### src/rtl/bnn_sequencer.sv
// Host-side sequencer for tiny_bnn: serialises parameter bytes onto param_in,
// presents inference input as two nibble bank phases, and returns the captured bnn_out.
module bnn_sequencer #(
  parameter int PARAM_BITS = 64,
  parameter int SETTLE     = 1
) (
  input  logic       clk,
  input  logic       reset,
  input  logic       cfg_start,
  input  logic [7:0] cfg_byte,
  input  logic       cfg_valid,
  output logic       cfg_ready,
  output logic       params_loaded,
  input  logic [7:0] x_data,
  input  logic       x_valid,
  output logic       x_ready,
  output logic [7:0] y_data,
  output logic       y_valid,
  input  logic       y_ready,
  output logic       busy,
  output logic       bnn_setup,
  output logic       bnn_param_in,
  output logic       bnn_x_bank_hi,
  output logic [3:0] bnn_x,
  input  logic [7:0] bnn_out
);

  localparam int BYTES = PARAM_BITS / 8;
  localparam int BW    = $clog2(BYTES + 1);

  localparam logic [2:0] IDLE   = 3'd0;
  localparam logic [2:0] LOAD   = 3'd1;
  localparam logic [2:0] READY  = 3'd2;
  localparam logic [2:0] X_LO   = 3'd3;
  localparam logic [2:0] X_HI   = 3'd4;
  localparam logic [2:0] WAIT   = 3'd5;
  localparam logic [2:0] RESULT = 3'd6;

  logic [2:0]    state, state_n;
  logic [BW-1:0] bytes_left, bytes_left_n;
  logic [2:0]    bit_cnt, bit_cnt_n;
  logic [7:0]    shreg, shreg_n;
  logic [3:0]    x_hi, x_hi_n;
  logic [3:0]    wait_cnt, wait_n;
  logic          x_ready_q;
  logic          setup_n, param_n, loaded_n, bank_n, y_valid_n;
  logic [3:0]    x_n;
  logic [7:0]    y_data_n;
  logic          cfg_hs, x_hs;

  // A simultaneous cfg_start must withdraw the READY-state x_ready so the
  // host never sees an input handshake that the load then discards.
  assign x_ready = x_ready_q & ~cfg_start;
  assign cfg_hs  = cfg_valid & cfg_ready;
  assign x_hs    = x_valid & x_ready;

  always_comb begin
    state_n      = state;
    bytes_left_n = bytes_left;
    bit_cnt_n    = bit_cnt;
    shreg_n      = shreg;
    x_hi_n       = x_hi;
    wait_n       = wait_cnt;
    setup_n      = 1'b0;
    param_n      = 1'b0;
    loaded_n     = params_loaded;
    bank_n       = bnn_x_bank_hi;
    x_n          = bnn_x;
    y_data_n     = y_data;
    y_valid_n    = y_valid;
    case (state)
      IDLE, READY: begin
        if (cfg_start) begin
          state_n      = LOAD;
          loaded_n     = 1'b0;
          bytes_left_n = BW'(BYTES);
          bit_cnt_n    = '0;
        end else if (x_hs) begin
          state_n = X_LO;
          bank_n  = 1'b0;
          x_n     = x_data[3:0];
          x_hi_n  = x_data[7:4];
        end
      end
      LOAD: begin
        // bit_cnt counts bits still to be driven after the one now on param_in,
        // so a byte accepted during the last bit keeps the stream gapless.
        if (cfg_hs) begin
          setup_n      = 1'b1;
          param_n      = cfg_byte[7];
          shreg_n      = {cfg_byte[6:0], 1'b0};
          bit_cnt_n    = 3'd7;
          bytes_left_n = bytes_left - BW'(1);
        end else if (bit_cnt != '0) begin
          setup_n   = 1'b1;
          param_n   = shreg[7];
          shreg_n   = {shreg[6:0], 1'b0};
          bit_cnt_n = bit_cnt - 3'd1;
        end else if (bytes_left == '0) begin
          state_n  = READY;
          loaded_n = 1'b1;
        end
      end
      X_LO: begin
        state_n = X_HI;
        bank_n  = 1'b1;
        x_n     = x_hi;
      end
      X_HI: begin
        if (SETTLE == 0) begin
          state_n   = RESULT;
          y_data_n  = bnn_out;
          y_valid_n = 1'b1;
        end else begin
          state_n = WAIT;
          wait_n  = 4'(SETTLE) - 4'd1;
        end
      end
      WAIT: begin
        if (wait_cnt == '0) begin
          state_n   = RESULT;
          y_data_n  = bnn_out;
          y_valid_n = 1'b1;
        end else begin
          wait_n = wait_cnt - 4'd1;
        end
      end
      RESULT: begin
        if (y_ready) begin
          state_n   = READY;
          y_valid_n = 1'b0;
          bank_n    = 1'b0;
          x_n       = '0;
        end
      end
      default: state_n = IDLE;
    endcase
  end

  always_ff @(posedge clk) begin
    if (reset) begin
      state         <= IDLE;
      bytes_left    <= '0;
      bit_cnt       <= '0;
      shreg         <= '0;
      x_hi          <= '0;
      wait_cnt      <= '0;
      cfg_ready     <= 1'b0;
      x_ready_q     <= 1'b0;
      busy          <= 1'b0;
      params_loaded <= 1'b0;
      bnn_setup     <= 1'b0;
      bnn_param_in  <= 1'b0;
      bnn_x_bank_hi <= 1'b0;
      bnn_x         <= '0;
      y_data        <= '0;
      y_valid       <= 1'b0;
    end else begin
      state         <= state_n;
      bytes_left    <= bytes_left_n;
      bit_cnt       <= bit_cnt_n;
      shreg         <= shreg_n;
      x_hi          <= x_hi_n;
      wait_cnt      <= wait_n;
      cfg_ready     <= (state_n == LOAD) && (bytes_left_n != '0) && (bit_cnt_n == '0);
      x_ready_q     <= (state_n == READY);
      busy          <= (state_n != IDLE) && (state_n != READY);
      params_loaded <= loaded_n;
      bnn_setup     <= setup_n;
      bnn_param_in  <= param_n;
      bnn_x_bank_hi <= bank_n;
      bnn_x         <= x_n;
      y_data        <= y_data_n;
      y_valid       <= y_valid_n;
    end
  end

endmodule
### config.mk
export PLATFORM = ihp-sg13g2
export DESIGN_NAME = bnn_sequencer
export DESIGN_NICKNAME = d
export VERILOG_FILES = /design/src/rtl/bnn_sequencer.sv
export SDC_FILE = /design/constraint.sdc
export NUM_CORES = 1
export LEC_CHECK = 0
export BUFFER_PORTS_ARGS = -buffer_cell sg13g2_buf_2
export CAP_MARGIN = 5
export CORE_MARGIN = 20
export CORE_UTILIZATION = 55
export CTS_CLUSTER_SIZE = 7
export DETAILED_ROUTE_END_ITERATION = 7
export HOLD_SLACK_MARGIN = 0.03
export PLACE_DENSITY = 0.89
export REMOVE_ABC_BUFFERS = 1
export SYNTH_ARGS = -nofsm -noshare
export SYNTH_HDL_FRONTEND = slang
export SYNTH_SLANG_ARGS = --single-unit
export TNS_END_PERCENT = 100
### constraint.sdc
create_clock -name clk -period 1.3 [get_ports clk]
set_input_delay 0.13 -clock clk [delete_from_list [all_inputs] [get_ports clk]]
set_output_delay 0.13 -clock clk [all_outputs]
set_load 0.1 [all_outputs]
== Yosys cells after proc, flatten, opt, wreduce, memory -nomap -nowiden ==
Index checks and enable logic that the tools add are counted.
Storage, ports and cells
  register bits: 46
  input bits: 30
  logic and storage cells: 104
Operators by class
  add/sub/neg operators: 3
  equal/unequal tests: 18
  muxes and demuxes: 38
  bitwise gates (word level): 5
  reductions and logical operators: 24
Operators with widths (number)
  3-bit two-way mux: 10
  4-bit two-way mux: 6
  2-bit != test (second input constant): 9
  3-bit case mux with 6 select lines: 1
  8-bit two-way mux: 2
  4-bit case mux with 2 select lines: 2
  1-bit two-way mux: 12
  4-bit case mux with 3 select lines: 1
  3-bit by 2-bit equality test with 1-bit output (second input constant): 3
  3-bit equality test (second input constant): 3
  3-bit nonzero test: 3
  4-bit zero test: 2
  2-bit nonzero test: 4
  4-bit by 1-bit subtractor with 4-bit output (second input constant): 2
  3-bit by 1-bit equality test with 1-bit output (second input constant): 2
  3-bit zero test: 2
  3-bit case mux with 2 select lines: 1
  2-bit AND reduction: 3
  3-bit AND reduction: 2
  5-bit AND reduction: 1
  1-bit case mux with 2 select lines: 2
  4-bit AND reduction: 1
  4-bit nonzero test: 1
  2-bit OR reduction: 2
  other kinds (6): 11

== Longest topological paths before layout ==
Gate-level depths: netlist of the first run.
  depth after elaboration: 9
  mapped depth: 7

== Worst setup path after synthesis of the first run ==
Ideal clock, no wire load.
  kind: register to register
  from: reg cfg_ready
  to: reg cfg_ready
  library setup time: 0.120 ns
  arrival: 1.238 ns
  slack: -0.058 ns
  cell stages (with the launch flop): 6
  path buffers: 0
  clock period less this slack: 1.358 ns
  cell sequence: dfrbpq_1 a21oi_1 and3_1 a221oi_1 nor2b_1 and4_1
Between the ends
  cells in the longest elaborated chain, start to end: 6
  elaborated cells on any way between the ends: 12
Ends and longest elaborated chain
  start, declared: RTL line 12  | output logic cfg_ready,
  start signal, assigned: RTL line 165  | cfg_ready <= (state_n == LOAD) && (bytes_left_n != '0) && (bit_cnt_n == '0);
  1-bit bitwise AND (*): RTL line 54  | assign cfg_hs = cfg_valid & cfg_ready;
  3-bit two-way mux / 4-bit two-way mux (equally long branches): RTL line 88  | if (cfg_hs) begin
  3-bit case mux with 6 select lines / 4-bit case mux with 2 select lines (equally long branches): RTL line 71  | case (state)
  3-bit by 1-bit equality test with 1-bit output / 4-bit nonzero test (equally long branches): RTL line 165
  1-bit logical AND: RTL line 165
  1-bit logical AND (*): RTL line 165
Mark *: on every way between the ends. The rest lies on a longest branch, timed or not.
A chain may end at the register's enable or synchronous reset.

== Worst setup path after layout of the first run ==
  from: reg state[2]
  to: reg cfg_ready
Between the ends
  cells in the longest elaborated chain, start to end: 7
  elaborated cells on any way between the ends: 23
Ends and longest elaborated chain
  start, declared: RTL line 39  | logic [2:0] state, state_n;
  start signal, assigned: RTL line 159  | state <= state_n;
  3-bit two-way mux: RTL line 99  | end else if (bytes_left == '0) begin
  3-bit two-way mux: RTL line 94  | end else if (bit_cnt != '0) begin
  3-bit two-way mux: RTL line 88
  3-bit case mux with 6 select lines: RTL line 71
  3-bit by 1-bit equality test with 1-bit output: RTL line 165
  1-bit logical AND: RTL line 165
  1-bit logical AND (*): RTL line 165
Marks and branches as above.

==> summary.md, run 1 <==
| Metric | Value |
|---|---|
| WHS Endpoint | `x_hi[2]` |
| Root buf cell | `buf_4` |
| Final Critical Period | `1.195 ns` |
| Proportion of layout cells with a drive suffix above 1 | `0.1989` |
| WL Metal3 | `between 2000 and 3000 um` |
| Max-fanout violation count | `0` |
| Core Area | `7305 um2` |
| Levels on crit path | `5` |
| Vias in the first global route | `2,075` |
| Register bit count reported by yosys | `45` |
| CP max stage delay | `approximately 0.26 ns` |
| Post-route DRC violation count | `0` |
| CP top delay family | `simple AND/OR/NAND/NOR gates` |
| Final worst setup slack | `0.1051 ns` |
| Most common cell after layout, fill and taps aside | `buf_2` |
| Final setup fails | `0` |
| Total congestion overflow | `0` |
| Rel. slew slack | `0.8917` |
| Final Skew | `approximately 0.0045 ns` |
| R2R Path Start | `state[2]` |
| Register area share after synthesis | `0.5158` |
| Final worst-path cycle share | `0.9192` |
| Hold Violations, Final | `0` |
| RSZ-0062 raised after global routing | `no` |
| Wl on Metal2 | `4867 um` |
| Critical path launch point type | `flop` |
| Placed Area | `approximately 5000 um2` |
| R2R Path End | `cfg_ready` |
| Initial antenna violation count | `0` |
| Element type at the critical path end | `flop` |
| Initial Utilization | `0.5852` |
| Post-route cell area | `roughly 5100 um2` |
| Pre-CTS WS | `0.02364 ns` |
| Worst R2R Path Depth | `5` |
| Clock buffer depth | `2` |
| Avg Cell Area, Syn | `between 15 and 20 um2` |
| Clock Latency Late Sink | `around 0.22 ns` |
| Site Rows | `22` |
| Hold path depth | `2` |
| CP Data Arrival Time | `1.30 ns` |
| Status | `finished, final reports clean` |
| Cts hold-fix bufs | `0` |
| Slew Viols, Final | `0` |
| Multi-input gate area in the final layout | `about 1800 um2` |
| Synth unique cells | `35` |
| Initial DRC count | `62` |
| TritonCTS clock tree | `built` |
| Slowest cell on crit path | `dfrbpq_1` |
| Post-route antenna net violation count | `0` |
| Min-delay worst type | `in -> reg` |
| Width of the die | `128.2 um` |
| Area occupied by registers | `2205 um2` |
| Tightest Pin Transition | `0.2715 ns` |
| Layout fillers | `384` |
| Die ar. | `approximately 16,000 um2` |
| Lkg Pwr | `154.7 nW` |
| Max FO, Critical Path | `8` |
| Total GRT Usage | `0.07010` |
| Port Buffer Count | `49` |
| IO Count | `50` |
| WL Metal4 | `289 um` |
| Sink Count | `45` |
| Max VDD drop | `3.199 mV` |
| Chip Height | `approximately 130 um` |
| Critical setup path kind | `reg -> reg` |
| Largest net degree at the start of global routing | `9` |
| HP Start | `reset` |
| Routed length per instance | `21.98 um` |
| Detailed-route via count | `2,003` |
| Htree depth | `3` |
| Synthesis Warnings | `1` |
| R2R setup slack | `between 0.1 and 0.15 ns` |
| First-pass GRT wire length | `12,700 um` |
| Vias per inst | `5.533` |
| CTS clk-pin slew, worst paths | `0.04 ns` |
| GPL Wtd Cong | `0.4813` |
| Area delta synth->final | `19.95%` |
| Drt pass-1 iters | `4` |
| Hpwl dp | `6405 um` |
| TritonCTS Buffers | `9` |
| Synth Cell Area | `about 4300 um2` |
| Most frequent cells in the layout | `buf_2 (51), dfrbpq_1 (45), tiehi (45)` |
| Power per cell area | `546.5 nW/um2` |
| Worst path bufs/invs | `1` |
| Layout Nets | `391` |
| Number of max-cap violations | `0` |
| Ant. Diodes | `0` |
| Max Used Layer | `Metal4` |
| Critical Path, Cell by Cell | `buf_2 > nor2_2 > a221oi_1 > nor2b_1 > and4_1` |
| CP required | `1.41 ns` |
| Layout Utilization | `0.7019` |
| Tap cells | `0` |
| Synth Instances | `250` |
| Final wirelength | `7955 um` |
| FMAX | `0.8369 GHz` |
==> worst max-delay path by stage <==
| stage | start | end |
|---|---|---|
| floorplan | cfg_ready | bytes_left[3] |
| CTS | state[2] | cfg_ready |
| finish | state[2] | cfg_ready |
| global placement | state[2] | cfg_ready |
| detailed placement | state[2] | cfg_ready |
| global route | state[0] | y_data[5] |
==> metrics by stage <==
| step | total power [mW] | std cells | hold slack [ns] | TNS (ns) |
|---|---|---|---|---|
| final | 2.802 | 362 | 0.06522 | 0 |
| after global routing | 2.901 | 362 | 0.03914 | 0 |
| after CTS | 2.815 | 360 | 0.05062 | 0 |
| after detailed placement | 2.258 | 348 | 0.2908 | 0 |
| after global placement | 2.247 | 348 | 0.2848 | 0 |
| after floorplan | 2.154 | 281 | 0.1827 | -0.8947 |
==> cell usage after synthesis <==
library cell | instances | area (um2)
mux2_1 | 11 | 199.6
buf_1 | 7 | 50.80
nand2b_2 | 1 | 14.52
a22oi_1 | 12 | 130.2
and3_1 | 1 | 12.70
nor4_2 | 2 | 43.55
and2_1 | 4 | 36.29
nand2_2 | 2 | 21.77
buf_8 | 2 | 47.17
nand3b_1 | 1 | 12.70
a221oi_1 | 7 | 101.6
nand3_1 | 4 | 36.29
nor2_1 | 33 | 239.5
or2_1 | 4 | 36.29
a21oi_1 | 20 | 181.4
and4_1 | 1 | 14.52
nor2_2 | 1 | 10.89
nor3_1 | 14 | 127.0
nor2b_2 | 1 | 12.70
nor3_2 | 4 | 65.32
a21o_1 | 1 | 12.70
dfrbpq_1 | 45 | 2204
nand2_1 | 25 | 181.4
o21ai_1 | 9 | 81.65
nor2b_1 | 11 | 99.79
buf_2 | 2 | 18.14
a21oi_2 | 1 | 14.52
nand2b_1 | 7 | 63.50
or4_1 | 1 | 14.52
xnor2_1 | 1 | 14.52
tiehi | 1 | 7.258
buf_16 | 2 | 90.72
nand4_1 | 1 | 10.89
inv_1 | 10 | 54.43
nor4_1 | 1 | 10.89
==> where the power goes <==
group / internal [mW] / switching [mW] / total (mW)
Sequential: 1.92 / 0.0208 / 1.94
Combinational: 0.103 / 0.201 / 0.304
Clock: 0.261 / 0.297 / 0.559
Total: 2.28 / 0.519 / 2.80
==> cell type report <==
type / instances / share of cell area
repair buffers: 69 / 0.1157
multi-input cells: 181 / 0.3514
flip-flops and latches: 45 / 0.4299
inverters: 10 / 0.01062
tie cells: 45 / 0.06369
clock buffers: 9 / 0.02548
clock inverters: 3 / 0.003185
==> routing by layer <==
metal	vias to the layer above	global-route usage
Metal2	874	0.2023
Metal5	-	0
Metal1	1076	-
Metal4	0	0.002619
Metal3	53	0.09008
==> cells by family (layout without fill, tap and decap cells) <==
logic type                count (synthesis)  in the layout  share of synthesized area
AOI/OAI and AO/OA                        50             50                     0.1221
xor gates and xnor gates                  1              1                   0.003396
buffers and inverters                    23             91                    0.06113
DFF                                      45             45                     0.5158
muxes                                    11             11                    0.04669
other                                     1             45                   0.001698
and+or+nand+nor                         119            119                     0.2492
==> state kept, by name (all words and copies together) (netlist names) <==
signal,count
bit_cnt,3
bnn_param_in,1
bnn_setup,1
bnn_x,4
bnn_x_bank_hi,1
busy,1
bytes_left,4
cfg_ready,1
params_loaded,1
shreg,7
state,3
wait_cnt,4
x_hi,4
x_ready_q,1
y_data,8
y_valid,1
==> repair_timing <==
| item | in CTS | in global routing |
|---|---|---|
| setup buffers | 0 | 2 |
| setup endpoints to repair | 0 | 2 |
| resized for setup | 0 | 1 |
No activity file was read; power rests on OpenSTA's default activity.
==> run 2: changes to the inputs <==
MAX_ROUTING_LAYER = Metal4   (was unset)
==> run 2 against run 1 <==
Effect of this change: non-clock buffer count is the same; clock skew fell by 0.00066 ns; power is essentially flat; flip-flop and latch count stayed put; utilization is the same; cell count unchanged; worst setup slack lost 0.0076 ns; die area stayed put; routed wire length barely moved; clock power is essentially flat; sequential share of layout area stayed put; clock-buffer cell count unchanged; critical path type unchanged; largest cell class unchanged.
==> summary.md, run 2 (synthesis gave the netlist of run 1 again) <==
| Metric | Value |
|---|---|
| CP Data Arrival Time | `1.31 ns (about the same)` |
| Power per cell area | `546.6 nW/um2 (about the same)` |
| Final wirelength | `7960 um (about the same)` |
| Final Skew | `0.003831 ns (-0.0006627 ns)` |
| Total congestion overflow | `0 (unchanged)` |
| Most common cell after layout, fill and taps aside | `buf_2` |
| Largest regs | `y_data: 8 flops, shreg: 7 flops` |
| Critical setup path kind | `reg -> reg` |
| Width of the die | `128.2 um (unchanged)` |
| Hold Violations, Final | `0 (unchanged)` |
| Max reg flops | `8 (unchanged)` |
| RSZ-0062 raised after global routing | `no` |
| Max-fanout violation count | `0 (unchanged)` |
| Routed length per instance | `21.99 um (about the same)` |
| WL Metal3 | `2803 um (+0.14%)` |
| Final worst setup slack | `0.09748 ns (-0.007574 ns)` |
| Post-route cell area | `5127 um2 (unchanged)` |
| Worst R2R Path Depth | `5 (unchanged)` |
| Proportion of layout cells with a drive suffix above 1 | `0.1989 (unchanged)` |
| Vias per inst | `5.530 (about the same)` |
| Wl on Metal2 | `4856 um (-0.23%)` |
| Layout Nets | `391 (unchanged)` |
| Total GRT Usage | `0.09781 (+0.02770)` |
| Max FO, Critical Path | `8 (unchanged)` |
| WL Metal4 | `300 um (+3.8%)` |
| FMAX | `0.8316 GHz (-0.63%)` |
| TritonCTS Buffers | `9 (unchanged)` |
| Largest net degree at the start of global routing | `9 (unchanged)` |
| Initial Utilization | `0.5852 (unchanged)` |
| Hpwl dp | `6405 um (unchanged)` |
| Initial antenna violation count | `0 (unchanged)` |
| Detailed-route via count | `2,002 (-0.050%)` |
| Core Area | `7305 um2 (unchanged)` |
| First-pass GRT wire length | `12,730 um (+0.23%)` |
| Placed Area | `4964 um2 (unchanged)` |
| Initial DRC count | `75 (+21%)` |
| CTS clk-pin slew, worst paths | `0.04 ns (about the same)` |
| Area delta synth->final | `19.95% (unchanged)` |
| Min-delay worst type | `in -> reg` |
| WHS Endpoint | `x_hi[2]` |
| Vias in the first global route | `2,088 (+0.63%)` |
| Cts hold-fix bufs | `0 (unchanged)` |
| Tap cells | `0 (unchanged)` |
| Final Critical Period | `1.203 ns (+0.007574 ns)` |
| Pre-CTS WS | `0.02364 ns (unchanged)` |
| Number of max-cap violations | `0 (unchanged)` |
| Element type at the critical path end | `flop` |
| Drt pass-1 iters | `4 (unchanged)` |
| R2R Path Start | `state[2]` |
| Largest Register | `y_data` |
| Clock buffer depth | `2 (unchanged)` |
| Root buf cell | `buf_4` |
| Most frequent cells in the layout | `buf_2 (51), dfrbpq_1 (45), tiehi (45)` |
| Rel. slew slack | `0.8914 (about the same)` |
| Hold path depth | `2 (unchanged)` |
| Htree depth | `3 (unchanged)` |
| Slew Viols, Final | `0 (unchanged)` |
| Max VDD drop | `3.188 mV (-0.35%)` |
| Status | `finished, final reports clean` |
| Site Rows | `22 (unchanged)` |
| Port Buffer Count | `49 (unchanged)` |
| GPL Wtd Cong | `0.5926 (+23%)` |
| Lkg Pwr | `154.7 nW (unchanged)` |
| IO Count | `50 (unchanged)` |
| Post-route antenna net violation count | `0 (unchanged)` |
| TritonCTS clock tree | `built` |
| CP required | `1.41 ns (about the same)` |
| Sink Count | `45 (unchanged)` |
| R2R Path End | `cfg_ready` |
| Ant. Diodes | `0 (unchanged)` |
| Die ar. | `16,430 um2 (unchanged)` |
| R2R setup slack | `0.1 ns (about the same)` |
| Final worst-path cycle share | `0.9250 (+0.005826)` |
| Post-route DRC violation count | `0 (unchanged)` |
| Chip Height | `128.2 um (unchanged)` |
| HP Start | `reset` |
| Clock Latency Late Sink | `0.23 ns (about the same)` |
| Final setup fails | `0 (unchanged)` |
| Tightest Pin Transition | `0.2723 ns (+0.0007815 ns)` |
| Critical path launch point type | `flop` |
-- run 2: how the worst max path moves through the flow --
stage / from / slack [ns] / end / cells past startpoint
6_report: state[2] / 0.1 / cfg_ready / 5
5_1_grt: state[0] / 0.004 / y_data[5] / 5
4_1_cts: state[2] / 0.002 / cfg_ready / 5
3_5_place_dp: state[2] / 0.02 / cfg_ready / 5
3_3_place_gp: state[2] / 0.11 / cfg_ready / 5
2_1_floorplan: cfg_ready / -0.26 / bytes_left[3] / 5
-- run 2: per-layer routing --
layer / GRT usage / share of wire / vias to the layer above
Metal5: - / 0 / -
Metal1: - / - / 1075
Metal3: 0.08920 / 0.35 / 52
Metal2: 0.2043 / 0.61 / 875
Metal4: 0.002619 / 0.038 / 0
-- run 2: stage by stage --
stage / TNS [ns] / util / instances / hold slack [ns] / power [mW]
floorplan: -0.8947 / - / 281 / 0.1827 / 2.154
global placement: 0 / 0.6796 / 348 / 0.2848 / 2.247
detailed placement: 0 / 0.6796 / 348 / 0.2908 / 2.258
CTS: 0 / 0.6997 / 360 / 0.05062 / 2.815
global route: 0 / 0.7019 / 362 / 0.03823 / 2.902
finish: 0 / 0.7019 / 362 / 0.06085 / 2.803
-- run 2: power breakdown --
| group | switching, mW | internal (mW) |
|---|---|---|
| Clock | 0.298 | 0.261 |
| Combinational | 0.201 | 0.103 |
| Sequential | 0.0204 | 1.92 |
-- run 2: layout make-up --
class                      instances  area (um2)
inverter                          10       54.43
tie                               45       326.6
sequential                        45        2205
clock inverter                     3       16.33
timing repair buffer              69       593.3
fill                             384        2177
multi-input combinational        181        1802
clock buffer                       9       130.6
-- run 2: what timing repair did --
action / 4_1_cts / 5_1_grt
setup buffers: 0 / 2
resized for setup: 0 / 1
endpoints found under the setup margin: 0 / 2
-- run 2: critical path: stages, from the launching register on --
cell      delay, ns
dfrbpq_1       0.26
buf_2          0.16
nor2_2         0.11
a221oi_1       0.22
nor2b_1        0.17
and4_1         0.17
==> run 3: changes to the inputs <==
CORE_ASPECT_RATIO = 1.2   (was unset)
==> run 3 against run 2 <==
Effect of this change: via count is 0.65% lower; power hardly changed; flip-flop and latch count stayed put; clock power hardly changed; first-iteration DRC count is 95% higher; sequential share of layout area is 0.24 points lower; cell count is 0.83% higher; critical path type unchanged; maximum frequency is 2.1% higher; largest cell class unchanged; non-clock buffer count is 3 higher; worst setup slack better by 0.024 ns; global-route usage is 0.26 points lower.
==> summary.md, run 3 (synthesis gave the netlist of run 1 again) <==
| Metric | Value |
|---|---|
| Hold path depth | `3 (+1)` |
| IO Count | `50 (unchanged)` |
| Vias per inst | `5.449 (-1.5%)` |
| Hold Slack | `0.07182 ns (+0.01097 ns)` |
| Routed length per instance | `20.91 um (-4.9%)` |
| Setup tns final | `0 ns (unchanged)` |
| Initial Utilization | `0.5878 (+0.002628)` |
| Final Critical Period | `1.178 ns (-0.02419 ns)` |
| Sink Count | `45 (unchanged)` |
| Element type at the critical path end | `flop` |
| Max FO, Critical Path | `7 (-1)` |
| Max reg flops | `8 (unchanged)` |
| Largest Register | `y_data` |
| Site Rows | `24 (+9.1%)` |
| Vias in the first global route | `2,015 (-3.5%)` |
| Slew Viols, Final | `0 (unchanged)` |
| CTS clk-pin slew, worst paths | `0.05 ns (about the same)` |
| Min-delay worst type | `in -> reg` |
| Hold Violations, Final | `0 (unchanged)` |
| Width of the die | `120.5 um (-6.0%)` |
| First-pass GRT wire length | `12,140 um (-4.6%)` |
| Layout fillers | `353 (-8.1%)` |
| Ant. Diodes | `0 (unchanged)` |
| TritonCTS clock tree | `built` |
| Chip Height | `136.6 um (+6.6%)` |
| Final worst-path cycle share | `0.9064 (-0.01861)` |
| Post-route DRC violation count | `0 (unchanged)` |
| Placed Area | `4986 um2 (+0.44%)` |
| Rel. slew slack | `0.9044 (+0.01299)` |
| Area occupied by registers | `2205 um2 (unchanged)` |
| GPL Wtd Cong | `0.5809 (-2.0%)` |
| Number of max-cap violations | `0 (unchanged)` |
| FMAX | `0.8487 GHz (+2.1%)` |
| Initial DRC count | `146 (+95%)` |
| Largest net degree at the start of global routing | `9 (unchanged)` |
| Drt pass-1 iters | `4 (unchanged)` |
| Post-route antenna net violation count | `0 (unchanged)` |
| CP Data Arrival Time | `1.28 ns (-0.03 ns)` |
| Htree depth | `3 (unchanged)` |
| Power per cell area | `543.2 nW/um2 (-0.62%)` |
| R2R Path Start | `state[0]` |
| Critical path launch point type | `flop` |
| Most common cell after layout, fill and taps aside | `buf_2` |
| Clock buffer depth | `2 (unchanged)` |
| Total congestion overflow | `0 (unchanged)` |
| R2R Path End | `bnn_x[0]` |
| Port Buffer Count | `49 (unchanged)` |
| Max-fanout violation count | `0 (unchanged)` |
| Layout Nets | `394 (+0.77%)` |
| Hpwl dp | `6020 um (-6.0%)` |
| RSZ-0062 raised after global routing | `no` |
| Initial antenna violation count | `0 (unchanged)` |
| Final setup fails | `0 (unchanged)` |
| HP Start | `bnn_out[6]` |
| Max VDD drop | `6.600 mV (+110%)` |
| Critical setup path kind | `reg -> reg` |
| Largest regs | `y_data: 8 flops, shreg: 7 flops` |
| Status | `finished, final reports clean` |
| Detailed-route via count | `1,989 (-0.65%)` |
| Total GRT Usage | `0.09526 (-0.002550)` |
| Clock Latency Late Sink | `0.23 ns (about the same)` |
| Post-route cell area | `5157 um2 (+0.57%)` |
| Multi-input gate area in the final layout | `1802 um2 (unchanged)` |
| Area delta synth->final | `20.63%` |
| Final Skew | `0.005578 ns (+0.001747 ns)` |
| Most frequent cells in the layout | `buf_2 (50), dfrbpq_1 (45), tiehi (45)` |
| Die ar. | `16,450 um2 (+0.18%)` |
| Tap cells | `0 (unchanged)` |
| Core Area | `7272 um2 (-0.45%)` |
| CP required | `1.41 ns (about the same)` |
| Root buf cell | `buf_4` |
| Pwr Total | `2.801 mW (about the same)` |
| Proportion of layout cells with a drive suffix above 1 | `0.1945 (-0.004374)` |
| Lkg Pwr | `156.5 nW (+1.1%)` |
| Worst R2R Path Depth | `5 (unchanged)` |
| Final wirelength | `7633 um (-4.1%)` |
| Tightest Pin Transition | `0.2397 ns (-0.03256 ns)` |
| R2R setup slack | `0.12 ns (+0.02 ns)` |
| TritonCTS Buffers | `9 (unchanged)` |
| WHS Endpoint | `y_data[6]` |
| Layout Utilization | `0.7091 (+0.007145)` |
==> run 3: cell count changes in the layout (fill, tap and decap cells not counted) <==
cell / before / now
buf_1: 18 / 21
buf_2: 51 / 50
dlygate4sd3_1: 0 / 1
==> run 3: layout make-up <==
cell class | count | share of cell area
clock buffer | 9 | 0.02533
inverter | 10 | 0.01056
timing repair buffer | 72 | 0.1207
multi-input combinational | 181 | 0.3494
tie | 45 | 0.06334
clock inverter | 3 | 0.003167
sequential | 45 | 0.4275
==> run 3: routing by layer <==
layer | vias up | global-route usage | wire [um]
Metal1 | 1082 | - | -
Metal2 | 860 | 0.1979 | 4627
Metal3 | 47 | 0.08976 | 2765
Metal4 | 0 | 0 | 240
Metal5 | - | - | 0
==> run 3: where the power goes <==
group	switching (mW)	internal, mW
clock network	0.299	0.261
registers	0.0183	1.92
logic	0.198	0.106
==> run 3: critical path: stages (launching register included) <==
cell      delay (ns)
dfrbpq_1        0.27
buf_1           0.16
buf_1           0.16
o21ai_1         0.16
a221oi_1        0.25
nor3_2          0.07
==> run 3: per-stage QoR <==
step                worst slack (ns)  std cells
global route                 0.02418        365
global placement              0.1659        351
CTS                          0.08895        364
floorplan                    -0.2637        281
detailed placement            0.1069        351
finish                        0.1217        365
==> run 3: timing repair <==
item	4_1_cts	5_1_grt
setup endpoints to repair	0	1
resized for setup	0	0
hold buffers	1	0
setup buffers	0	1
endpoints found under the hold margin	1	0
==> run 3: how the worst max path moves through the flow <==
stage	from	endpoint	slack [ns]	depth (start not counted)
floorplan	cfg_ready	bytes_left[3]	-0.26	5
global placement	bytes_left[2]	x_ready_q	0.17	5
detailed placement	bytes_left[2]	x_ready_q	0.11	5
CTS	bytes_left[2]	x_ready_q	0.09	5
global route	bytes_left[2]	x_ready_q	0.02	5
finish	state[0]	bnn_x[0]	0.12	5
